This run uses the IHP SG13G2 PDK with a modified .lib file. The gates' delay, capacitance and power values were changed, so the results differ from those of the original IHP SG13G2. The other PDK files (.lef, .gds, wire RC) are unchanged.

--- config.mk ---
export PLATFORM = ihp-sg13g2
export DESIGN_NAME = softmax_sum_acc_flat
export DESIGN_NICKNAME = d
export VERILOG_FILES = /design/src/rtl/softmax_sum_acc_if.sv /design/src/rtl/softmax_sum_acc.sv /design/src/flat_wrapper.sv
export SDC_FILE = /design/constraint.sdc
export NUM_CORES = 1
export LEC_CHECK = 0
export ABC_AREA = 1
export ABC_CLOCK_PERIOD_IN_PS = 6200
export BUFFER_PORTS_ARGS = -buffer_cell sg13g2_buf_4
export CORE_UTILIZATION = 63
export CTS_CLUSTER_DIAMETER = 40
export DETAILED_ROUTE_END_ITERATION = 10
export GPL_TIMING_DRIVEN = 0
export LIB_FILES = /design/modified/sg13g2_stdcell_typ_1p20V_25C.lib
export PLACE_DENSITY = 0.82
export SLEW_MARGIN = 20
export SYNTH_ARGS = -nofsm -noshare
export SYNTH_HDL_FRONTEND = slang
export SYNTH_SLANG_ARGS = --single-unit
--- constraint.sdc ---
create_clock -name clk -period 6.2 [get_ports clk]
set_input_delay 0.62 -clock clk [delete_from_list [all_inputs] [get_ports clk]]
set_output_delay 0.62 -clock clk [all_outputs]
set_load 0.01 [all_outputs]
--- src/rtl/softmax_sum_acc_if.sv ---
`default_nettype none
// ============================================================================
// Module      : softmax_sum_acc_if
// Description : Start/stream/result bundle for the softmax denominator adder.
// Revision    : 1.0 - initial release
// ============================================================================
interface softmax_sum_acc_if #(
    parameter int EXP_SIZE      = 8,
    parameter int MANTISSA_SIZE = 7,
    parameter int LEN_W         = 8
);
    localparam int c_DW = 1 + EXP_SIZE + MANTISSA_SIZE;

    logic              start;
    logic [LEN_W-1:0]  len;
    logic              in_valid;
    logic [c_DW-1:0]   in_data;
    logic              in_ready;
    logic              out_valid;
    logic              out_ready;
    logic [c_DW-1:0]   out_sum;
    logic              busy;
    logic              ovf;

    modport master (
        output start, len, in_valid, in_data, out_ready,
        input  in_ready, out_valid, out_sum, busy, ovf
    );

    modport slave (
        input  start, len, in_valid, in_data, out_ready,
        output in_ready, out_valid, out_sum, busy, ovf
    );
endinterface
`default_nettype wire

--- src/rtl/softmax_sum_acc.sv ---
`default_nettype none
// ============================================================================
// Module      : softmax_sum_acc
// Description : Streams exponentiated softmax terms and accumulates their sum.
// Revision    : 1.0 - initial release
// ============================================================================
module softmax_sum_acc #(
    parameter int EXP_SIZE      = 8,
    parameter int MANTISSA_SIZE = 7,
    parameter int LEN_W         = 8
) (
    input  logic             clk,
    input  logic             rst,
    softmax_sum_acc_if.slave bus
);
    localparam int c_DW = 1 + EXP_SIZE + MANTISSA_SIZE;
    localparam int c_W  = MANTISSA_SIZE + 4;
    localparam int c_XW = EXP_SIZE + 2;

    localparam logic [EXP_SIZE-1:0] c_EMAX     = '1;
    localparam logic [EXP_SIZE-1:0] c_EWIN     = EXP_SIZE'(c_W);
    localparam logic [c_XW-1:0]     c_XONE     = c_XW'(1);
    localparam logic [c_XW-1:0]     c_XMAX     = {2'b00, c_EMAX};
    localparam logic [LEN_W-1:0]    c_LONE     = LEN_W'(1);
    localparam logic                c_MODE_ADD = 1'b1;

    localparam logic [1:0] c_IDLE  = 2'd0;
    localparam logic [1:0] c_ACCUM = 2'd1;
    localparam logic [1:0] c_DONE  = 2'd2;

    // Single-cycle adder: hidden bit plus guard/round/sticky, round-to-nearest-even,
    // subnormals flushed to zero, results past the top exponent saturate to infinity.
    function automatic logic [c_DW-1:0] fp_add(
        input logic [c_DW-1:0] a,
        input logic [c_DW-1:0] b,
        input logic            mode
    );
        logic [c_DW-1:0]          bb;
        logic [c_DW-1:0]          big;
        logic [c_DW-1:0]          sml;
        logic [EXP_SIZE-1:0]      e_a;
        logic [EXP_SIZE-1:0]      e_b;
        logic [EXP_SIZE-1:0]      e_diff;
        logic [c_W-1:0]           m_big;
        logic [c_W-1:0]           m_sml;
        logic [c_W-1:0]           m_shf;
        logic [c_W-1:0]           m_norm;
        logic [c_W:0]             m_sum;
        logic [c_XW-1:0]          e_res;
        logic [c_XW-1:0]          lz;
        logic [MANTISSA_SIZE+1:0] m_rnd;
        logic                     sticky;
        logic                     rnd_up;
        logic                     found;

        bb  = {b[c_DW-1] ^ ~mode, b[c_DW-2:0]};
        e_a = a[c_DW-2 -: EXP_SIZE];
        e_b = bb[c_DW-2 -: EXP_SIZE];

        if (e_a == c_EMAX) return a;
        if (e_b == c_EMAX) return bb;
        if (e_a == '0)     return (e_b == '0) ? '0 : bb;
        if (e_b == '0)     return a;

        if (bb[c_DW-2:0] > a[c_DW-2:0]) begin
            big = bb;
            sml = a;
        end else begin
            big = a;
            sml = bb;
        end

        m_big  = {1'b1, big[MANTISSA_SIZE-1:0], 3'b000};
        m_sml  = {1'b1, sml[MANTISSA_SIZE-1:0], 3'b000};
        e_diff = big[c_DW-2 -: EXP_SIZE] - sml[c_DW-2 -: EXP_SIZE];

        if (e_diff >= c_EWIN) begin
            m_shf  = '0;
            sticky = 1'b1;
        end else begin
            m_shf  = m_sml >> e_diff;
            sticky = |(m_sml & ~({c_W{1'b1}} << e_diff));
        end
        m_shf[0] = m_shf[0] | sticky;

        e_res = {2'b00, big[c_DW-2 -: EXP_SIZE]};
        lz    = '0;
        found = 1'b0;

        if (big[c_DW-1] == sml[c_DW-1]) begin
            m_sum = {1'b0, m_big} + {1'b0, m_shf};
            if (m_sum[c_W]) begin
                m_norm = m_sum[c_W:1] | {{(c_W-1){1'b0}}, m_sum[0]};
                e_res  = e_res + c_XONE;
            end else begin
                m_norm = m_sum[c_W-1:0];
            end
        end else begin
            m_sum  = {1'b0, m_big} - {1'b0, m_shf};
            m_norm = m_sum[c_W-1:0];
            if (m_norm == '0) return '0;
            for (int i = c_W - 1; i >= 0; i--) begin
                if (!found) begin
                    if (m_norm[i]) found = 1'b1;
                    else           lz    = lz + c_XONE;
                end
            end
            if (e_res <= lz) return '0;
            m_norm = m_norm << lz;
            e_res  = e_res - lz;
        end

        rnd_up = m_norm[2] & (m_norm[1] | m_norm[0] | m_norm[3]);
        m_rnd  = {1'b0, m_norm[c_W-1:3]} + {{(MANTISSA_SIZE+1){1'b0}}, rnd_up};
        if (m_rnd[MANTISSA_SIZE+1]) begin
            e_res = e_res + c_XONE;
            m_rnd = m_rnd >> 1;
        end

        if (e_res >= c_XMAX) return {big[c_DW-1], c_EMAX, {MANTISSA_SIZE{1'b0}}};
        return {big[c_DW-1], e_res[EXP_SIZE-1:0], m_rnd[MANTISSA_SIZE-1:0]};
    endfunction

    logic [1:0]       r_state;
    logic [1:0]       w_state_nxt;
    logic [LEN_W-1:0] r_len;
    logic [LEN_W-1:0] r_cnt;
    logic [c_DW-1:0]  r_acc;
    logic [c_DW-1:0]  w_acc_nxt;
    logic             r_ovf;
    logic             w_accept;
    logic             w_last;

    assign w_accept  = bus.in_valid && (r_state == c_ACCUM);
    assign w_last    = (r_cnt == r_len - c_LONE);
    // First element of a vector seeds the accumulator without going through the adder.
    assign w_acc_nxt = (r_cnt == '0) ? bus.in_data : fp_add(r_acc, bus.in_data, c_MODE_ADD);

    always_ff @(posedge clk) begin
        if (rst) r_state <= c_IDLE;
        else     r_state <= w_state_nxt;
    end

    always_comb begin
        w_state_nxt = r_state;
        case (r_state)
            c_IDLE: begin
                if (bus.start) w_state_nxt = (bus.len == '0) ? c_DONE : c_ACCUM;
            end
            c_ACCUM: begin
                if (w_accept && w_last) w_state_nxt = c_DONE;
            end
            c_DONE: begin
                if (bus.out_ready) w_state_nxt = c_IDLE;
            end
            default: w_state_nxt = c_IDLE;
        endcase
    end

    always_comb begin
        bus.in_ready  = (r_state == c_ACCUM);
        bus.out_valid = (r_state == c_DONE);
        bus.busy      = (r_state != c_IDLE);
    end

    assign bus.out_sum = r_acc;
    assign bus.ovf     = r_ovf;

    always_ff @(posedge clk) begin
        if (rst) begin
            r_acc <= '0;
            r_cnt <= '0;
            r_len <= '0;
            r_ovf <= 1'b0;
        end else begin
            case (r_state)
                c_IDLE: begin
                    if (bus.start) begin
                        r_len <= bus.len;
                        r_cnt <= '0;
                        r_ovf <= 1'b0;
                        if (bus.len == '0) r_acc <= '0;
                    end
                end
                c_ACCUM: begin
                    if (w_accept) begin
                        r_acc <= w_acc_nxt;
                        r_cnt <= r_cnt + c_LONE;
                        if (w_acc_nxt[c_DW-2 -: EXP_SIZE] == c_EMAX) r_ovf <= 1'b1;
                    end
                end
                default: ;
            endcase
        end
    end
endmodule
`default_nettype wire

--- src/flat_wrapper.sv ---
// flat-port wrapper written by rule: the top's interface ports become plain ports
module softmax_sum_acc_flat 
#(
    parameter int EXP_SIZE      = 8,
    parameter int MANTISSA_SIZE = 7,
    parameter int LEN_W         = 8
)
  (clk, rst, bus_start, bus_len, bus_in_valid, bus_in_data, bus_out_ready, bus_in_ready, bus_out_valid, bus_out_sum, bus_busy, bus_ovf);
  softmax_sum_acc_if #(.EXP_SIZE(EXP_SIZE), .MANTISSA_SIZE(MANTISSA_SIZE), .LEN_W(LEN_W)) bus_i ();
  input  logic clk;
  input  logic rst;
  input wire logic [$bits(bus_i.start)-1:0] bus_start;
  input wire logic [$bits(bus_i.len)-1:0] bus_len;
  input wire logic [$bits(bus_i.in_valid)-1:0] bus_in_valid;
  input wire logic [$bits(bus_i.in_data)-1:0] bus_in_data;
  input wire logic [$bits(bus_i.out_ready)-1:0] bus_out_ready;
  output wire logic [$bits(bus_i.in_ready)-1:0] bus_in_ready;
  output wire logic [$bits(bus_i.out_valid)-1:0] bus_out_valid;
  output wire logic [$bits(bus_i.out_sum)-1:0] bus_out_sum;
  output wire logic [$bits(bus_i.busy)-1:0] bus_busy;
  output wire logic [$bits(bus_i.ovf)-1:0] bus_ovf;
  assign bus_i.start = bus_start;
  assign bus_i.len = bus_len;
  assign bus_i.in_valid = bus_in_valid;
  assign bus_i.in_data = bus_in_data;
  assign bus_i.out_ready = bus_out_ready;
  assign bus_in_ready = bus_i.in_ready;
  assign bus_out_valid = bus_i.out_valid;
  assign bus_out_sum = bus_i.out_sum;
  assign bus_busy = bus_i.busy;
  assign bus_ovf = bus_i.ovf;
  softmax_sum_acc #(.EXP_SIZE(EXP_SIZE), .MANTISSA_SIZE(MANTISSA_SIZE), .LEN_W(LEN_W)) u_core (.clk(clk), .rst(rst), .bus(bus_i));
endmodule
--- ihp-sg13g2_excerpts/config.mk ---
# Excerpt of ihp-sg13g2/config.mk
# A value set with ?= is a default, which the design's own settings replace.
export DONT_USE_CELLS += \
sg13g2_lgcp_1 \
sg13g2_sighold \
sg13g2_slgcp_1 \
sg13g2_dfrbp_2
export IO_PLACER_V ?= Metal2
export IO_PLACER_H ?= Metal3
export CORE_MARGIN ?= 17.5
export PLACE_DENSITY ?= 0.65
export MIN_ROUTING_LAYER    ?= Metal2
export MAX_ROUTING_LAYER    ?= Metal5
--- ihp-sg13g2_excerpts/tech.lef ---
# Excerpt of ihp-sg13g2/lef/sg13g2_tech.lef
LAYER Metal1
  TYPE ROUTING ;
  DIRECTION HORIZONTAL ;
  PITCH 0.42 ;
  WIDTH 0.16 ;
END Metal1
LAYER Metal2
  TYPE ROUTING ;
  DIRECTION VERTICAL ;
  PITCH 0.48 ;
  WIDTH 0.20 ;
END Metal2
LAYER Metal3
  TYPE ROUTING ;
  DIRECTION HORIZONTAL ;
  PITCH 0.42 ;
  WIDTH 0.20 ;
END Metal3
LAYER Metal4
  TYPE ROUTING ;
  DIRECTION VERTICAL ;
  PITCH 0.48 ;
  WIDTH 0.20 ;
END Metal4
LAYER Metal5
  TYPE ROUTING ;
  DIRECTION HORIZONTAL ;
  PITCH 0.42 ;
  WIDTH 0.20 ;
END Metal5
# Excerpt of ihp-sg13g2/lef/sg13g2_stdcell.lef
SITE CoreSite
  CLASS CORE ;
  SIZE 0.48 BY 3.78 ;
END CoreSite
--- ihp-sg13g2_excerpts/setRC.tcl ---
# Excerpt of ihp-sg13g2/setRC.tcl
# kohm/um and pF/um, for estimates until the routed wires are extracted.
set_layer_rc -layer Metal2 -resistance 2.53519E-03 -capacitance 1.69121E-04
set_layer_rc -layer Metal3 -resistance 1.54329E-03 -capacitance 1.82832E-04
set_layer_rc -layer Metal4 -resistance 6.31424E-04 -capacitance 1.66454E-04
set_layer_rc -layer Metal5 -resistance 6.84051E-04 -capacitance 8.57431E-05
set_wire_rc -signal -resistance 2.07259E-03 -capacitance 1.73072E-04
set_wire_rc -clock -resistance 2.48603E-03 -capacitance 1.44812E-04
--- ihp-sg13g2_excerpts/modified/cells.lib ---
/* Modified .lib (not the original IHP SG13G2 values) */
/* Excerpt of the modified library that the flow read. Cells: for some kinds of gate, the type with
   the most total area after synthesis of run 1. Some cells of the worst setup path after synthesis
   of run 1 are included. Delay tables are given for some arcs of that path, cut to the rows and
   columns near its slews and loads. Further tables are examples, with their first few index points
   only. Everything else is left out. */
/* /design/modified/sg13g2_stdcell_typ_1p20V_25C.lib (modified) */
library (sg13g2_stdcell_typ_1p20V_25C) {
  delay_model : table_lookup;
  capacitive_load_unit (1,pf);
  leakage_power_unit : "1pW";
  time_unit : "1ns";
  voltage_unit : "1V";
  nom_voltage : 1.2;
  power_lut_template (POWER_7x7ds1) {
    variable_1 : input_transition_time;
    variable_2 : total_output_net_capacitance;
  }
  lu_table_template (TIMING_DELAY_7x7ds1) {
    variable_1 : input_net_transition;
    variable_2 : total_output_net_capacitance;
  }
  power_lut_template (passive_POWER_7x1ds1) {
    variable_1 : input_transition_time;
  }
  cell (sg13g2_a21oi_1) {
    area : 9.072;
    cell_leakage_power : 232.388;
    pin (Y) {
      direction : "output";
      function : "!((A1*A2)+B1)";
      internal_power () {
        related_pin : "B1";
        rise_power (POWER_7x7ds1) {
          index_1 ("0.0186, 0.0966");
          index_2 ("0.001, 0.0234");
          values ( \
            "0.00194021, 0.00232732", \
            "0.00188878, 0.00211201" \
          );
        }
      }
    }
    pin (A1) {
      direction : "input";
      capacitance : 0.00301392;
    }
    pin (A2) {
      direction : "input";
      capacitance : 0.00304949;
    }
    pin (B1) {
      direction : "input";
      capacitance : 0.00287829;
    }
  }
  cell (sg13g2_a21oi_2) {
    area : 14.5152;
    pin (Y) {
      direction : "output";
      function : "!((A1*A2)+B1)";
      timing () {
        related_pin : "A2";
        timing_sense : negative_unate;
        timing_type : combinational;
        cell_fall (TIMING_DELAY_7x7ds1) {
          index_1 ("0.0966, 0.174");
          index_2 ("0.001, 0.0468, 0.078");
          values ( \
            "0.0522124, 0.133237, 0.18237", \
            "0.0658438, 0.157761, 0.208927" \
          );
        }
      }
    }
    pin (A1) {
      direction : "input";
      capacitance : 0.00581304;
    }
    pin (A2) {
      direction : "input";
      capacitance : 0.00608028;
    }
    pin (B1) {
      direction : "input";
      capacitance : 0.00564011;
    }
  }
  cell (sg13g2_and2_1) {
    area : 9.072;
    cell_leakage_power : 192.654;
    pin (X) {
      direction : "output";
      function : "(A*B)";
    }
    pin (A) {
      direction : "input";
      capacitance : 0.00261884;
    }
    pin (B) {
      direction : "input";
      capacitance : 0.0026122;
    }
  }
  cell (sg13g2_and2_2) {
    area : 10.8864;
    pin (X) {
      direction : "output";
      function : "(A*B)";
      timing () {
        related_pin : "A";
        timing_sense : positive_unate;
        timing_type : combinational;
        cell_fall (TIMING_DELAY_7x7ds1) {
          index_1 ("0.0186, 0.0966");
          index_2 ("0.001, 0.0468");
          values ( \
            "0.0467125, 0.0896433", \
            "0.0722742, 0.115912" \
          );
        }
      }
    }
    pin (A) {
      direction : "input";
      capacitance : 0.0026148;
    }
    pin (B) {
      direction : "input";
      capacitance : 0.00262982;
    }
  }
  cell (sg13g2_buf_1) {
    area : 7.2576;
    cell_leakage_power : 217.324;
    pin (X) {
      direction : "output";
      function : "A";
    }
    pin (A) {
      direction : "input";
      capacitance : 0.00242183;
    }
  }
  cell (sg13g2_buf_8) {
    area : 23.5872;
    pin (X) {
      direction : "output";
      function : "A";
      timing () {
        related_pin : "A";
        timing_sense : positive_unate;
        timing_type : combinational;
        cell_fall (TIMING_DELAY_7x7ds1) {
          index_1 ("0.0186, 0.0966");
          index_2 ("0.001, 0.1872");
          values ( \
            "0.0567367, 0.115726", \
            "0.0901782, 0.150256" \
          );
        }
      }
    }
    pin (A) {
      direction : "input";
      capacitance : 0.00916538;
    }
  }
  cell (sg13g2_dfrbpq_1) {
    area : 48.9888;
    cell_leakage_power : 520.726;
    pin (Q) {
      direction : "output";
      function : "IQ";
      timing () {
        related_pin : "CLK";
        timing_sense : non_unate;
        timing_type : rising_edge;
        cell_rise (TIMING_DELAY_7x7ds1) {
          index_1 ("0.0186, 0.0966");
          index_2 ("0.001, 0.0234, 0.039");
          values ( \
            "0.151623, 0.214909, 0.256926", \
            "0.188067, 0.251911, 0.29404" \
          );
        }
      }
    }
    pin (CLK) {
      direction : "input";
      capacitance : 0.00310204;
      internal_power () {
        rise_power (passive_POWER_7x1ds1) {
          index_1 ("0.0186, 0.0966");
          values ( \
            "0.0108259, 0.0104473" \
          );
        }
      }
    }
    pin (D) {
      direction : "input";
      capacitance : 0.00158997;
    }
    pin (RESET_B) {
      direction : "input";
      capacitance : 0.00569706;
    }
    ff (IQ,IQN) {
      clear : "RESET_B'";
      clocked_on : "CLK";
      next_state : "D";
    }
  }
  cell (sg13g2_inv_1) {
    area : 5.4432;
    cell_leakage_power : 123.486;
    pin (Y) {
      direction : "output";
      function : "!(A)";
      timing () {
        related_pin : "A";
        timing_sense : negative_unate;
        timing_type : combinational;
        cell_rise (TIMING_DELAY_7x7ds1) {
          index_1 ("0.0186, 0.0966, 0.174");
          index_2 ("0.001, 0.0234");
          values ( \
            "0.0166574, 0.0687665", \
            "0.0322651, 0.103177", \
            "0.040062, 0.130434" \
          );
        }
      }
    }
    pin (A) {
      direction : "input";
      capacitance : 0.00335492;
    }
  }
  cell (sg13g2_mux2_1) {
    area : 18.144;
    cell_leakage_power : 302.997;
    pin (X) {
      direction : "output";
      function : "(!S*A0)+(S*A1)";
      timing () {
        related_pin : "A0";
        timing_sense : positive_unate;
        timing_type : combinational;
        cell_rise (TIMING_DELAY_7x7ds1) {
          index_1 ("0.0186, 0.0966");
          index_2 ("0.001, 0.0234, 0.039");
          values ( \
            "0.0762072, 0.144328, 0.187146", \
            "0.110464, 0.178905, 0.221816" \
          );
        }
      }
    }
    pin (A0) {
      direction : "input";
      capacitance : 0.00294738;
    }
    pin (A1) {
      direction : "input";
      capacitance : 0.00305769;
    }
    pin (S) {
      direction : "input";
      capacitance : 0.00535333;
    }
  }
  cell (sg13g2_nand2_1) {
    area : 7.2576;
    cell_leakage_power : 86.9328;
    pin (Y) {
      direction : "output";
      function : "!(A*B)";
      timing () {
        related_pin : "A";
        timing_sense : negative_unate;
        timing_type : combinational;
        cell_fall (TIMING_DELAY_7x7ds1) {
          index_1 ("0.0186, 0.0966");
          index_2 ("0.001, 0.0234, 0.039");
          values ( \
            "0.0238179, 0.0980722, 0.148428", \
            "0.0418156, 0.130823, 0.18184" \
          );
        }
      }
      internal_power () {
        related_pin : "B";
        rise_power (POWER_7x7ds1) {
          index_1 ("0.0186, 0.0966, 0.174");
          index_2 ("0.001, 0.0234");
          values ( \
            "0.00161125, 0.00173311", \
            "0.00148524, 0.00162067", \
            "0.00158133, 0.00156973" \
          );
        }
      }
    }
    pin (A) {
      direction : "input";
      capacitance : 0.00288593;
    }
    pin (B) {
      direction : "input";
      capacitance : 0.00297812;
    }
  }
  cell (sg13g2_nand3_1) {
    area : 9.072;
    pin (Y) {
      direction : "output";
      function : "!(A*B*C)";
      timing () {
        related_pin : "A";
        timing_sense : negative_unate;
        timing_type : combinational;
        cell_fall (TIMING_DELAY_7x7ds1) {
          index_1 ("0.0186, 0.0966");
          index_2 ("0.001, 0.0234");
          values ( \
            "0.0347044, 0.142392", \
            "0.0548423, 0.171494" \
          );
        }
      }
    }
    pin (A) {
      direction : "input";
      capacitance : 0.00287977;
    }
    pin (B) {
      direction : "input";
      capacitance : 0.00300949;
    }
    pin (C) {
      direction : "input";
      capacitance : 0.00297917;
    }
  }
  cell (sg13g2_nor2_1) {
    area : 7.2576;
    cell_leakage_power : 177.456;
    pin (Y) {
      direction : "output";
      function : "!(A+B)";
    }
    pin (A) {
      direction : "input";
      capacitance : 0.00316231;
    }
    pin (B) {
      direction : "input";
      capacitance : 0.00303582;
    }
  }
  cell (sg13g2_nor3_2) {
    area : 16.3296;
    pin (Y) {
      direction : "output";
      function : "!(A+B+C)";
      timing () {
        related_pin : "C";
        timing_sense : negative_unate;
        timing_type : combinational;
        cell_rise (TIMING_DELAY_7x7ds1) {
          index_1 ("0.0186, 0.0966");
          index_2 ("0.001, 0.0468");
          values ( \
            "0.0375013, 0.205356", \
            "0.0563172, 0.2291" \
          );
        }
      }
    }
    pin (A) {
      direction : "input";
      capacitance : 0.00599008;
    }
    pin (B) {
      direction : "input";
      capacitance : 0.00598187;
    }
    pin (C) {
      direction : "input";
      capacitance : 0.00579472;
    }
  }
  cell (sg13g2_o21ai_1) {
    area : 9.072;
    cell_leakage_power : 216.554;
    pin (Y) {
      direction : "output";
      function : "!((A1+A2)*B1)";
      timing () {
        related_pin : "A1";
        timing_sense : negative_unate;
        timing_type : combinational;
        cell_rise (TIMING_DELAY_7x7ds1) {
          index_1 ("0.0186, 0.0966, 0.174");
          index_2 ("0.001, 0.0234");
          values ( \
            "0.0641678, 0.214682", \
            "0.0915344, 0.245791", \
            "0.109329, 0.272414" \
          );
        }
      }
    }
    pin (A1) {
      direction : "input";
      capacitance : 0.00357384;
    }
    pin (A2) {
      direction : "input";
      capacitance : 0.00354104;
    }
    pin (B1) {
      direction : "input";
      capacitance : 0.00340221;
    }
  }
  cell (sg13g2_or2_1) {
    area : 9.072;
    cell_leakage_power : 133.278;
    pin (X) {
      direction : "output";
      function : "(A+B)";
      timing () {
        related_pin : "A";
        timing_sense : positive_unate;
        timing_type : combinational;
        cell_rise (TIMING_DELAY_7x7ds1) {
          index_1 ("0.0186, 0.0966");
          index_2 ("0.001, 0.0234");
          values ( \
            "0.0597487, 0.129681", \
            "0.0991422, 0.16963" \
          );
        }
      }
    }
    pin (A) {
      direction : "input";
      capacitance : 0.00303656;
    }
    pin (B) {
      direction : "input";
      capacitance : 0.00282546;
    }
  }
  cell (sg13g2_tiehi) {
    area : 7.2576;
    cell_leakage_power : 102.196;
    pin (L_HI) {
      direction : "output";
      function : "1";
    }
  }
  cell (sg13g2_xnor2_1) {
    area : 14.5152;
    cell_leakage_power : 399.272;
    pin (Y) {
      direction : "output";
      function : "!(A^B)";
      timing () {
        related_pin : "A";
        timing_sense : non_unate;
        timing_type : combinational;
        cell_rise (TIMING_DELAY_7x7ds1) {
          index_1 ("0.0186, 0.0966, 0.174");
          index_2 ("0.001, 0.0234");
          values ( \
            "0.0495005, 0.169638", \
            "0.0745634, 0.198911", \
            "0.090133, 0.224194" \
          );
        }
      }
    }
    pin (A) {
      direction : "input";
      capacitance : 0.0053407;
    }
    pin (B) {
      direction : "input";
      capacitance : 0.00483389;
    }
  }
}
Results with the modified .lib:
# --- Word-level counts from Yosys, hierarchy flattened ---
# Cells that the tools add are included.
classes:
  add_sub_neg: 19
  order_cmp: 4
  eq_ne: 13
  shifts: 3
  n_mux: 281
  bitwise: 7
  reduce_logical: 16
ops:
  columns: ["cell", "count"]
  rows:
  - ["$mux 10", 100]
  - ["$mux 16", 33]
  - ["$mux 11", 13]
  - ["$mux 1", 124]
  - ["$add 10x1->10 const B", 11]
  - ["$logic_not 8->1", 4]
  - ["$pmux 16 s2", 1]
  - ["$eq 8x8->1 const B", 3]
  - ["$mux 8", 2]
  - ["$pmux 8 s2", 1]
  - ["$gt 15x15->1", 1]
  - ["$add 11x11->12", 1]
  - ["$and 11x11->11", 1]
  - ["$logic_not 11->1", 1]
  - ["$not 11->11", 1]
  - ["$or 11x1->11", 1]
  - ["$reduce_or 11->1", 1]
  - ["$shl 11x10->11", 1]
  - ["$shl 11x8->11 const A", 1]
  - ["$shr 11x8->11", 1]
  - ["$sub 11x11->11", 1]
  - ["$ge 10x8->1 const B", 1]
  - ["$le 8x10->1", 1]
  - ["$sub 8x10->10", 1]
  - ["24 further kinds", 37]
word_totals:
  reg_bits: 35
  input_bits: 29
  wordCells: 348

# --- Longest topological paths before layout ---
# Gate-level depths: netlist of run 1.
depth:
  word_depth: 170
  depth_mapped: 82

# --- Worst setup path after synthesis of run 1 ---
# No wires, ideal clock.
synth_timing:
  path_kind: "input to register"
  startpoint: "input port bus_in_data[10]"
  endpoint: "register u_core.r_ovf (netlist: u_core.bus.ovf)"
  t_arrival_ps: 4910
  setup_slack_ps: 1174
  cell_stages: 74
  path_cell_list: "inv_2 nor2_1 inv_1 nand2_2 nor2_2 nand2_2 nor3_2 a21oi_2 nand2_1 nand2_2 buf_8 nand2_2 nand3_1 nand2b_1 nand2b_1 xnor2_1 buf_2 nand3_1 (+38 left out) nor3_2 nand4_1 buf_4 nor3_2 nand2_2 nor2b_2 nand3_1 nand2_1 nand2_2 and2_2 buf_8 nand2_2 nand2_1 nand2_1 nand3_1 nor2b_2 nand2_1 a21oi_2"
synth_between:
  elab_chain_cells: 157
  word_cells_on_any_way: 298
  classes_between: "add/sub (17); order compare (4); eq/ne (4); shift (3); mux (259); bitwise (7); reduce/logical (4)"
synth_rtl:
  columns: ["item", "line_no", "text"]
  rows:
  - ["from (decl)", "flat_wrapper.sv:15", "input wire logic [$bits(bus_i.in_data)-1:0] bus_in_data;"]
  - ["$gt 15x15->1", "softmax_sum_acc.sv:65", "if (bb[c_DW-2:0] > a[c_DW-2:0]) begin"]
  - ["$mux 16 (2 in series)", "softmax_sum_acc.sv:65", null]
  - ["$mux 16", "softmax_sum_acc.sv:63", "if (e_b == '0) return a;"]
  - ["$mux 16", "softmax_sum_acc.sv:62", "if (e_a == '0) return (e_b == '0) ? '0 : bb;"]
  - ["$mux 16", "softmax_sum_acc.sv:61", "if (e_b == c_EMAX) return bb;"]
  - ["$sub 8x8->8", "softmax_sum_acc.sv:75", "e_diff = big[c_DW-2 -: EXP_SIZE] - sml[c_DW-2 -: EXP_SIZE];"]
  - ["$shl 11x8->11", "softmax_sum_acc.sv:82", "sticky = |(m_sml & ~({c_W{1'b1}} << e_diff));"]
  - ["$not 11->11", "softmax_sum_acc.sv:82", null]
  - ["(+140 left out)", null, null]
  - ["$mux 16", "softmax_sum_acc.sv:65", null]
  - ["$mux 16", "softmax_sum_acc.sv:63", null]
  - ["$mux 16", "softmax_sum_acc.sv:62", null]
  - ["$mux 16", "softmax_sum_acc.sv:61", null]
  - ["$mux 16 *", "softmax_sum_acc.sv:137", "assign w_acc_nxt = (r_cnt == '0) ? bus.in_data : fp_add(r_acc, bus.in_data, c_MODE_ADD);"]
  - ["$eq 8x8->1 *", "softmax_sum_acc.sv:189", "if (w_acc_nxt[c_DW-2 -: EXP_SIZE] == c_EMAX) r_ovf <= 1'b1;"]
  - ["$ne 2x1->1 (no source line) *", null, null]
  - ["$reduce_and 4->1 (no source line) *", null, null]
  - ["to (signal assigned)", "softmax_sum_acc.sv:174", "r_ovf <= 1'b0;"]
  - ["to (signal assigned)", "softmax_sum_acc.sv:181", "r_ovf <= 1'b0;"]
  - ["to (signal assigned)", "softmax_sum_acc.sv:189", null]
  - ["to (decl)", "softmax_sum_acc.sv:130", "logic r_ovf;"]
# Every way passes the cells marked *; elsewhere a longest branch is shown, timed or not. The select of a mux whose other input is x is not followed.
# A chain may end at the register's enable or synchronous reset.

# --- Final worst setup path of run 1 ---
# Ends and elaborated chain as after synthesis.

# --- The excerpt's cells in the synthesized netlist of run 1 ---
synth_cells_by_type:
  columns: ["cell_type", "count", "total_area_um2"]
  rows:
  - ["nand2_1", 276, 2003.1]
  - ["dfrbpq_1", 35, 1714.6]
  - ["a21oi_1", 101, 916.3]
  - ["nor2_1", 124, 899.9]
  - ["inv_1", 134, 729.4]
  - ["nand3_1", 58, 526.2]
  - ["o21ai_1", 51, 462.7]
  - ["xnor2_1", 31, 450.0]
  - ["a21oi_2", 12, 174.2]
  - ["buf_1", 18, 130.6]
  - ["and2_1", 14, 127.0]
  - ["buf_8", 5, 117.9]
  - ["nor3_2", 4, 65.3]
  - ["mux2_1", 2, 36.3]
  - ["and2_2", 1, 10.9]
  - ["or2_1", 1, 9.1]
  - ["tiehi", 1, 7.3]
  - ["types not in the excerpt (19)", 209, 2213.1]
  - ["all cells", 1077, 10593.8]

# --- Cell delays on the worst setup path before layout of run 1 ---
# No wires, ideal clock.
synth_path_start:
  path_kind: "input to register"
  input_arrival_ns: 0.6200
synth_path_arcs:
  columns: ["cell_type", "arc", "edge_in_out", "input_transition_ns", "fanout", "load_pF", "arc_delay_ns", "out_arrival_ns"]
  rows:
  - ["inv_2", "A->Y", "fall->rise", 0.0000, 5, 0.0154, 0.0267, 0.6467]
  - ["nor2_1", "B->Y", "rise->fall", 0.0284, 3, 0.0093, 0.0364, 0.6831]
  - ["inv_1", "A->Y", "fall->rise", 0.0452, 1, 0.0057, 0.0342, 0.7174]
  - ["nand2_2", "A->Y", "rise->fall", 0.0294, 2, 0.0090, 0.0384, 0.7558]
  - ["nor2_2", "B->Y", "fall->rise", 0.0334, 2, 0.0090, 0.0489, 0.8047]
  - ["nand2_2", "B->Y", "rise->fall", 0.0467, 1, 0.0056, 0.0416, 0.8463]
  - ["nor3_2", "C->Y", "fall->rise", 0.0286, 6, 0.0247, 0.1272, 0.9734]
  - ["a21oi_2", "A2->Y", "rise->fall", 0.1529, 2, 0.0087, 0.0771, 1.0506]
  - ["nand2_1", "A->Y", "fall->rise", 0.0454, 3, 0.0115, 0.0502, 1.1007]
  - ["nand2_2", "A->Y", "rise->fall", 0.0510, 1, 0.0090, 0.0439, 1.1446]
  - ["buf_8", "A->X", "fall->fall", 0.0352, 8, 0.0269, 0.0721, 1.2168]
  - ["nand2_2", "A->Y", "fall->rise", 0.0236, 2, 0.0055, 0.0224, 1.2391]
  - ["(+50 left out)", null, null, null, null, null, null, null]
  - ["nand3_1", "A->Y", "rise->fall", 0.0285, 3, 0.0086, 0.0739, 4.4137]
  - ["nand2_1", "A->Y", "fall->rise", 0.0769, 1, 0.0060, 0.0444, 4.4580]
  - ["nand2_2", "B->Y", "rise->fall", 0.0360, 3, 0.0083, 0.0436, 4.5016]
  - ["and2_2", "A->X", "fall->fall", 0.0326, 2, 0.0119, 0.0616, 4.5632]
  - ["buf_8", "A->X", "fall->fall", 0.0233, 10, 0.0417, 0.0717, 4.6348]
  - ["nand2_2", "A->Y", "fall->rise", 0.0281, 1, 0.0029, 0.0202, 4.6551]
  - ["nand2_1", "A->Y", "rise->fall", 0.0180, 1, 0.0028, 0.0298, 4.6849]
  - ["nand2_1", "A->Y", "fall->rise", 0.0286, 2, 0.0060, 0.0320, 4.7168]
  - ["nand3_1", "B->Y", "rise->fall", 0.0340, 1, 0.0057, 0.0691, 4.7859]
  - ["nor2b_2", "A->Y", "fall->rise", 0.0588, 1, 0.0031, 0.0388, 4.8247]
  - ["nand2_1", "B->Y", "rise->fall", 0.0314, 1, 0.0059, 0.0472, 4.8720]
  - ["a21oi_2", "A1->Y", "fall->rise", 0.0371, 1, 0.0016, 0.0382, 4.9102]
synth_path_end:
  t_arrival_ns: 4.9102
  required_time_ns: 6.0844
  setup_slack_ns: 1.1742

Results with the modified .lib:
==> impl_metrics.tcl, run 1 <==
set metrics [dict create \
    worst-slew-pin-transition_ns 0.369 \
    netlist.area_leader.share 0.189 \
    start_util 0.658 \
    finalPower_uw 1040 \
    p_leak_uw 0.485 \
    tritoncts "built" \
    finalHoldViolCount 0 \
    gp_congestion 0.586 \
    numCtsBuffers 9 \
    grt_first_pass_wirelength_mm 40.1 \
    clock_sinks 35 \
    outcome "complete, no violations" \
    ys.flop_type "dfrbpq_1" \
    internal-power_uw 561 \
    post-route-period-util 0.950 \
    grt_usage 0.126 \
    critPathMaxFanout 8 \
    via_per_inst 5.90 \
    instances_no_fill 1252 \
    port_buffers 47 \
    dp_hpwl_mm 20.7 \
    synth_area_leaders "nand2_1 (19%), dfrbpq_1 (16%), a21oi_1 (8.6%)" \
    overflow 0 \
    critPathRequiredTime_ns 6.28 \
    worst-path-buf-inv 20 \
    yosysSeqAreaShare 0.162 \
    clk_pin_slew_ns 0.04 \
    wl_per_cell_um 20.3 \
    fill_cells 867 \
    final-setup-viol-count 0 \
    diodes 0 \
    cp_common_cell "nand2_2" \
    yosysMostFrequentCell "nand2_1" \
    comb_power_share 0.596 \
    hold_path_class "flip-flop to flip-flop" \
    placeableCoreArea_mm2 0.0161 \
    taps 0 \
    synth.cell_area_mm2 0.0106 \
    post-place-ws_ns -0.443 \
    final_nets 1278 \
    remaining_drc_errors 0 \
    rows 33 \
    ys_ff_latch 35 \
    ys_top_cells_by_count "nand2_1 (276), inv_1 (134), nor2_1 (124)" \
    htreeDepth 3 \
    power_density_mw_per_mm2 84.1 \
    max_freq_ghz 0.170 \
    p_sw_uw 481 \
    p_clk_frac 0.088 \
    p_sw_frac 0.461 \
    insertion_delay_ns 0.20 \
    grt_start_max_net_pins 9 \
    io_pins 49 \
    ir_drop_v 0.00197 \
    yosysWarnings 1 \
    post-route-util 0.769 \
    syn-mean-instance-area_um2 9.84 \
    antenna_found_initial 0 \
    drv_cap 0 \
    synth_cell_types 36 \
    drive_above_1_share 0.151 \
    setup_ws_ns 0.313 \
    cts_buffer_depth 2 \
    drt-total-wl_mm 25.4 \
    max_stage_delay_ns 0.17 \
    root_buffer "buf_4" \
    fp.dieW_um 165 \
    fin_crit_ns 5.89 \
    dp_cells 1184 \
    syn_to_final_growth_pct 16.9 \
    die_y_um 165 \
    slew_headroom 0.853 \
    seqPwrFrac 0.316 \
    ant_nets 0 \
    grt_pass1_vias 6858 \
    synth_top_cell_by_area "nand2_1" \
    critPathTopFamily "simple AND/OR/NAND/NOR gates" \
    drv_fanout 0 \
    syn_inst 1077 \
    firstDrtPassIters 5 \
    num_vias 7387 \
    cp-end-kind "flip-flop" \
    startpoint_type "input pin" \
    arrival_ns 5.97 \
    drt_iter0_markers 547 \
    critPathKind "input pin to flip-flop" \
    dieArea_mm2 0.0271 \
    slowest_stage "xnor2_1" \
    fin_skew_ns 0.00367 \
    drv_slew 0 \
]
-- logic make-up after synthesis --
group | after synthesis | synth area share
flip-flops | 35 | 0.162
AO/OA/AOI/OAI | 190 | 0.177
multiplexers | 2 | 0.00343
buffers and inverters | 183 | 0.116
XOR/XNOR | 36 | 0.0493
other | 1 | 0.000685
AND/OR/NAND/NOR | 630 | 0.491
-- cells in the final DEF (no fill, tap or decap), types with 3 or more instances in the layout --
cell type,n
buf_4,69
nor2_2,17
xnor2_1,31
inv_4,5
nand3b_1,3
nor3_2,4
nor2b_1,10
o21ai_1,51
a221oi_1,8
buf_1,86
and2_1,14
a21oi_2,15
a21o_1,6
nand2_2,43
tiehi,35
buf_8,5
nor3_1,21
nor2_1,120
a22oi_1,12
inv_2,15
nand2b_1,29
nand2_1,271
nor2b_2,5
buf_2,9
dfrbpq_1,35
xor2_1,5
inv_1,135
nand3_1,58
nand4_1,18
a21oi_1,98
nor4_1,12
-- power by group through the flow --
| stage | Sequential [µW] | Clock [µW] | Combinational (µW) |
|---|---|---|---|
| finish | 329 | 91.7 | 622 |
| global route | 330 | 104 | 690 |
| CTS | 329 | 93.0 | 591 |
| detailed placement | 332 | 0 | 583 |
| global placement | 331 | 0 | 568 |
| floorplan | 329 | 0 | 444 |
-- worst register-to-register path, delay by kind of cell (launching register included) --
family	cells	stage delay [ns]
and+or+nand+nor	46	2.91
xor gates and xnor gates	2	0.28
AOI/OAI and AO/OA	7	0.54
DFF	1	0.32
buffers and inverters	20	1.59
-- per-layer routing --
layer	global-route usage	wire [µm]	up-vias
Metal1	-	-	3788
Metal2	0.329	12800	3231
Metal3	0.185	10300	363
Metal4	0.00710	2290	5
Metal5	0	21	-
-- sequential cells by signal, summed over array words and instances (netlist names) --
name	count
u_core.bus.out_sum	16
u_core.bus.ovf	1
u_core.r_cnt	8
u_core.r_len	8
u_core.r_state	2
-- what timing repair did --
| item | 4_1_cts | 5_1_grt |
|---|---|---|
| setup buffers | 32 | 26 |
| gates resized for setup | 1 | 30 |
| hold buffers | 0 | 0 |
| pin swaps | 3 | 13 |
| hold endpoints to repair | 0 | 0 |
| endpoints found under the setup margin | 13 | 16 |
-- area by class of cell --
cell class	instances	area [µm²]	area share
tie cells	35	254	0.0205
repair buffers	127	1320	0.107
clock buffers	9	131	0.0105
clock inverters	5	27.2	0.00220
multi-input cells	858	7690	0.621
flip-flops and latches	35	1710	0.138
inverters	150	871	0.0703
plain buffers	33	372	0.0300
-- worst paths after layout --
kind,start,endpoint,slack (ns),depth (start not counted)
setup / recovery,bus_in_data[10],u_core.bus.ovf,0.31,77
hold / removal,u_core.r_len[5],u_core.r_len[5],0.28,2
setup reg to reg,u_core.bus.out_sum[12],u_core.bus.ovf,0.47,75
hold reg to reg,u_core.r_len[5],u_core.r_len[5],0.28,2
-- metrics by stage --
step,hold slack [ns],setup TNS (ns),cell area [µm²]
floorplan,0.255,0,10800
global placement,0.267,0,11500
detailed placement,0.270,-4.35,11700
CTS,0.280,0,12100
global route,0.296,-0.316,12400
finish,0.279,0,12400
Note: power is estimated with default switching activity, not from simulation.
==> run 2: changes to the inputs <==
--- a/config.mk
+++ b/config.mk
@@ -6,15 +6,15 @@
 export NUM_CORES = 1
 export LEC_CHECK = 0
 export ABC_AREA = 1
-export ABC_CLOCK_PERIOD_IN_PS = 6200
+export ABC_CLOCK_PERIOD_IN_PS = 7100
 export BUFFER_PORTS_ARGS = -buffer_cell sg13g2_buf_4
 export CORE_UTILIZATION = 63
 export CTS_CLUSTER_DIAMETER = 40
 export DETAILED_ROUTE_END_ITERATION = 10
 export GPL_TIMING_DRIVEN = 0
 export LIB_FILES = /design/modified/sg13g2_stdcell_typ_1p20V_25C.lib
+export MAX_ROUTING_LAYER = Metal4
 export PLACE_DENSITY = 0.82
-export SLEW_MARGIN = 20
 export SYNTH_ARGS = -nofsm -noshare
 export SYNTH_HDL_FRONTEND = slang
 export SYNTH_SLANG_ARGS = --single-unit
==> constraint.sdc (replaced) <==
create_clock -name clk -period 7.1 [get_ports clk]
set_input_delay 0.71 -clock clk [delete_from_list [all_inputs] [get_ports clk]]
set_output_delay 0.71 -clock clk [all_outputs]
set_load 0.01 [all_outputs]
Results with the modified .lib:
==> run 2 against run 1 <==
  * Global-route usage grew 4.3 points
  * Clock skew barely moved
  * Clock power fell by 12%
  * Flip-flop and latch count did not move
  * Routed wire length is 5.2% lower
  * Largest power group unchanged
==> impl_metrics.tcl, run 2 (synthesis results as in run 1) <==
set metrics [dict create \
    worstReg2RegEnd "u_core.bus.out_sum[2]" \
    fp.dieW_um 165 \
    cp-end-kind "flip-flop" \
    htreeDepth 3 \
    finalHoldViolCount 0 \
    p_clk_frac 0.090 \
    finalPower_uw 888 \
    ir_drop_v 0.00177 \
    hold_depth 2 \
    crit_start "bus_in_data[11]" \
    antenna_found_initial 0 \
    largest_register_ffs 16 \
    grt_start_max_net_pins 9 \
    p_leak_uw 0.521 \
    fin_tns_setup_ns 0 \
    fin_crit_ns 6.57 \
    cts-resized-gates 0 \
    dp_hpwl_mm 20.7 \
    p_sw_frac 0.460 \
    hold_path_class "flip-flop to flip-flop" \
    grt_first_pass_wirelength_mm 39.0 \
    internal-power_uw 479 \
    diodes 0 \
    clk_pin_slew_ns 0.04 \
    post-route-period-util 0.926 \
    hp-start "u_core.r_len[5]" \
    final_cell_mix "nand2_1 (276), inv_1 (139), nor2_1 (124)" \
    grt_usage 0.170 \
    reg2reg_from "u_core.bus.out_sum[13]" \
    die_y_um 165 \
    reg2reg_slack_ns 0.81 \
    drv_slew 0 \
    drv_fanout 0 \
    power_density_mw_per_mm2 74.8 \
    critPathMaxFanout 8 \
    drv_cap 0 \
    cts_buffer_depth 2 \
    critPathKind "input pin to flip-flop" \
    port_buffers 47 \
    drive_above_1_share 0.134 \
    tritoncts "built" \
    arrival_ns 6.65 \
    syn_to_final_growth_pct 12.0 \
    drt_iter0_markers 479 \
    wl_per_cell_um 20.1 \
    numCtsBuffers 9 \
    worst-slew-pin-transition_ns 0.356 \
    slowest_stage "nor3_2" \
    drt-total-wl_mm 24.1 \
    rows 33 \
    fill_cells 918 \
    final-setup-viol-count 0 \
    via_per_inst 5.92 \
    whs_ns 0.279 \
    remaining_drc_errors 0 \
    overflow 0 \
    critPathRequiredTime_ns 7.18 \
    root_buffer "buf_4" \
    postCtsHoldBufs 0 \
    slew_headroom 0.858 \
    num_vias 7090 \
    cp_common_cell "nand2_2" \
    placeableCoreArea_mm2 0.0161 \
    holdPathEnd "u_core.r_len[5]" \
    final_common_cell "nand2_1" \
    firstDrtPassIters 5 \
    grt_pass1_vias 6684 \
    postCtsSetupBuffers 0 \
    dieArea_mm2 0.0271 \
    outcome "complete, no violations" \
    fin_skew_ns 0.00347 \
    worst-r2r-cell-count 69 \
    final_nets 1224 \
    gp_congestion 0.734 \
    clock_sinks 35 \
    comb_power_share 0.586 \
    ant_nets 0 \
    max_freq_ghz 0.152 \
    max_stage_delay_ns 0.19 \
    insertion_delay_ns 0.20 \
    seqPwrFrac 0.323 \
    taps 0 \
    rsz0062_at_grt "no" \
    start_util 0.658 \
    io_pins 49 \
    startpoint_type "input pin" \
    p_sw_uw 408 \
]
==> run 2: cell count changes in the layout (fill, tap and decap cells not counted), sizes merged <==
cell,delta
buf,-54
==> run 2: final cells by class <==
cell class | instances | area, µm² | share of cell area
clock buffer | 9 | 131 | 0.0110
timing repair buffer | 73 | 871 | 0.0734
buffer | 33 | 372 | 0.0313
clock inverter | 5 | 27.2 | 0.00229
inverter | 150 | 860 | 0.0725
multi-input combinational | 858 | 7640 | 0.644
tie | 35 | 254 | 0.0214
sequential | 35 | 1710 | 0.144
==> run 2: worst max-delay path by stage <==
stage	to	slack, ns
final	u_core.bus.out_sum[2]	0.53
after global routing	u_core.bus.ovf	0.04
after CTS	u_core.bus.out_sum[2]	0.57
after detailed placement	u_core.bus.ovf	0.37
after global placement	u_core.bus.ovf	1.01
after floorplan	u_core.bus.ovf	1.98
==> run 2: power by group through the flow <==
stage | Clock (µW) | Combinational (µW) | Sequential, µW
final | 80.4 | 521 | 287
after global routing | 91.0 | 578 | 288
after CTS | 81.2 | 512 | 287
after detailed placement | 0 | 509 | 290
after global placement | 0 | 496 | 289
after floorplan | 0 | 388 | 287
==> run 2: worst max-delay path: cells and delay by family <==
family	cells	cell delay (ns)
and+or+nand+nor	45	3.52
buffers and inverters	17	1.54
xor gates and xnor gates	1	0.18
AOI/OAI and AO/OA	9	0.66
==> run 2: metal layers <==
metal   routed length [µm]  vias to the layer above  track usage
Metal1                   -                     3685            -
Metal2               12400                     3130        0.320
Metal3               10000                      275        0.183
Metal4                1660                        0      0.00186
Metal5                   0                        -            -
==> run 2: per-stage QoR <==
stage | worst slack [ns] | area [µm²] | std cells | utilization
2_1_floorplan | 1.98 | 10800 | 1111 | -
3_3_place_gp | 1.01 | 11500 | 1158 | 0.715
3_5_place_dp | 0.367 | 11700 | 1184 | 0.727
4_1_cts | 0.568 | 11900 | 1198 | 0.737
5_1_grt | 0.0414 | 11900 | 1198 | 0.737
6_report | 0.527 | 11900 | 1198 | 0.737
==> run 3: changes to the inputs <==
--- a/config.mk
+++ b/config.mk
@@ -7,7 +7,7 @@
 export LEC_CHECK = 0
 export ABC_AREA = 1
 export ABC_CLOCK_PERIOD_IN_PS = 7100
-export BUFFER_PORTS_ARGS = -buffer_cell sg13g2_buf_4
+export BUFFER_PORTS_ARGS = -buffer_cell sg13g2_buf_2
 export CORE_UTILIZATION = 63
 export CTS_CLUSTER_DIAMETER = 40
 export DETAILED_ROUTE_END_ITERATION = 10
Results with the modified .lib:
==> run 3 against run 2 <==
  * Design area is 2.2% lower
  * First-iteration DRC count is 7.3% lower
  * Clock-buffer cell count stayed put
  * Largest cell class unchanged
==> impl_metrics.tcl, run 3 (synthesis results as in run 1) <==
set metrics [dict create \
    io_pins 49 \
    worst-r2r-cell-count 73 \
    cts_buffer_depth 2 \
    final_nets 1224 \
    hold_path_class "flip-flop to flip-flop" \
    finalPower_uw 884 \
    metal4_length_mm 1.91 \
    drt_iter0_markers 444 \
    fin_skew_ns 0.00599 \
    dieArea_mm2 0.0271 \
    firstDrtPassIters 5 \
    via_per_inst 6.00 \
    placeableCoreArea_mm2 0.0161 \
    largest_register_ffs 16 \
    setup_ws_ns 0.555 \
    gp_congestion 0.783 \
    htreeDepth 3 \
    postCtsHoldBufs 0 \
    dp_hpwl_mm 20.6 \
    start_util 0.658 \
    grt_start_max_net_pins 9 \
    fp.dieW_um 165 \
    startpoint_type "input pin" \
    taps 0 \
    drt-total-wl_mm 24.0 \
    finish.instance_area_mm2 0.0116 \
    drv_cap 0 \
    remaining_drc_errors 0 \
    grt_usage 0.169 \
    wl_metal2_mm 12.1 \
    drv_slew 0 \
    ir_drop_v 0.00137 \
    outcome "complete, no violations" \
    post-route-util 0.721 \
    ant_nets 0 \
    clock_sinks 35 \
    critPathRequiredTime_ns 7.18 \
    critical_path_depth 75 \
    cp-end-kind "flip-flop" \
    critPathMaxFanout 8 \
    slowest_stage "nor3_2" \
    port_buffers 47 \
    drv_fanout 0 \
    p_leak_uw 0.531 \
    overflow 0 \
    clk_pin_slew_ns 0.04 \
    grt_pass1_vias 6756 \
    final-setup-viol-count 0 \
    rows 33 \
    drive_above_1_share 0.134 \
    wl_metal3_mm 10.0 \
    syn_to_final_growth_pct 9.63 \
    critPathTopFamily "simple AND/OR/NAND/NOR gates" \
    insertion_delay_ns 0.20 \
    cts-resized-gates 0 \
    antenna_found_initial 0 \
    power_density_mw_per_mm2 76.2 \
    postCtsSetupBuffers 0 \
    arrival_ns 6.62 \
    post-place-ws_ns 0.419 \
    cp_common_cell "nand2_2" \
    fin_crit_ns 6.54 \
    fin_tns_setup_ns 0 \
    root_buffer "buf_4" \
    final_common_cell "nand2_1" \
    post-route-period-util 0.922 \
    tritoncts "built" \
    diodes 0 \
    num_vias 7185 \
    finalHoldViolCount 0 \
    max_stage_delay_ns 0.21 \
    place_area_mm2 0.0115 \
    numCtsBuffers 9 \
    rsz0062_at_grt "no" \
    final_cell_mix "nand2_1 (276), inv_1 (139), nor2_1 (124)" \
    wl_per_cell_um 20.0 \
    hold_depth 2 \
    worst-path-buf-inv 17 \
    max_freq_ghz 0.153 \
    slew_headroom 0.871 \
    die_y_um 165 \
    critPathKind "input pin to flip-flop" \
    grt_first_pass_wirelength_mm 39.3 \
    worst-slew-pin-transition_ns 0.324 \
    fill_cells 956 \
]
-- run 3: cell count changes in the layout (fill, tap and decap cells not counted) --
cell | previous run | this run
buf_2 | 4 | 51
buf_4 | 62 | 15
-- run 3: power by group --
group | total [µW] | internal (µW) | switching, µW
logic | 516 | 169 | 347
registers | 287 | 277 | 10.1
clock network | 81.8 | 30.1 | 51.4
total | 884 | 475 | 409
-- run 3: path summary, 6_finish.rpt --
| check | end | start | slack (ns) |
|---|---|---|---|
| setup / recovery | u_core.bus.ovf | bus_in_data[7] | 0.56 |
| hold / removal | u_core.bus.ovf | u_core.bus.ovf | 0.28 |
| setup reg to reg | u_core.bus.ovf | u_core.bus.out_sum[13] | 0.84 |
| hold reg to reg | u_core.bus.ovf | u_core.bus.ovf | 0.28 |
-- run 3: metal layers --
metal   GRT usage  share of wire  vias to the layer above
Metal5          -              0                        -
Metal4     0.0110          0.080                        0
Metal3      0.182           0.42                      285
Metal1          -              -                     3682
Metal2      0.311           0.50                     3218
-- run 3: layout make-up --
type	instances	area, µm²	share of cell area
Buffer	33	372	0.0320
Multi-Input combinational cell	858	7640	0.658
Tie cell	35	254	0.0219
Clock buffer	9	131	0.0112
Sequential cell	35	1710	0.148
Clock inverter	5	27.2	0.00234
Inverter	150	860	0.0741
Timing Repair Buffer	73	615	0.0530
-- run 3: tightest hold or removal path, cell delays in order (launching register included) --
cell and delay [ns]:
dfrbpq_1 0.17, inv_1 0.04, a21oi_2 0.04
-- run 3: per-stage QoR --
step / cells / hold slack, ns
after floorplan: 1111 / 0.255
after global placement: 1158 / 0.268
after CTS: 1198 / 0.281
final: 1198 / 0.276
after detailed placement: 1184 / 0.270
after global routing: 1198 / 0.286
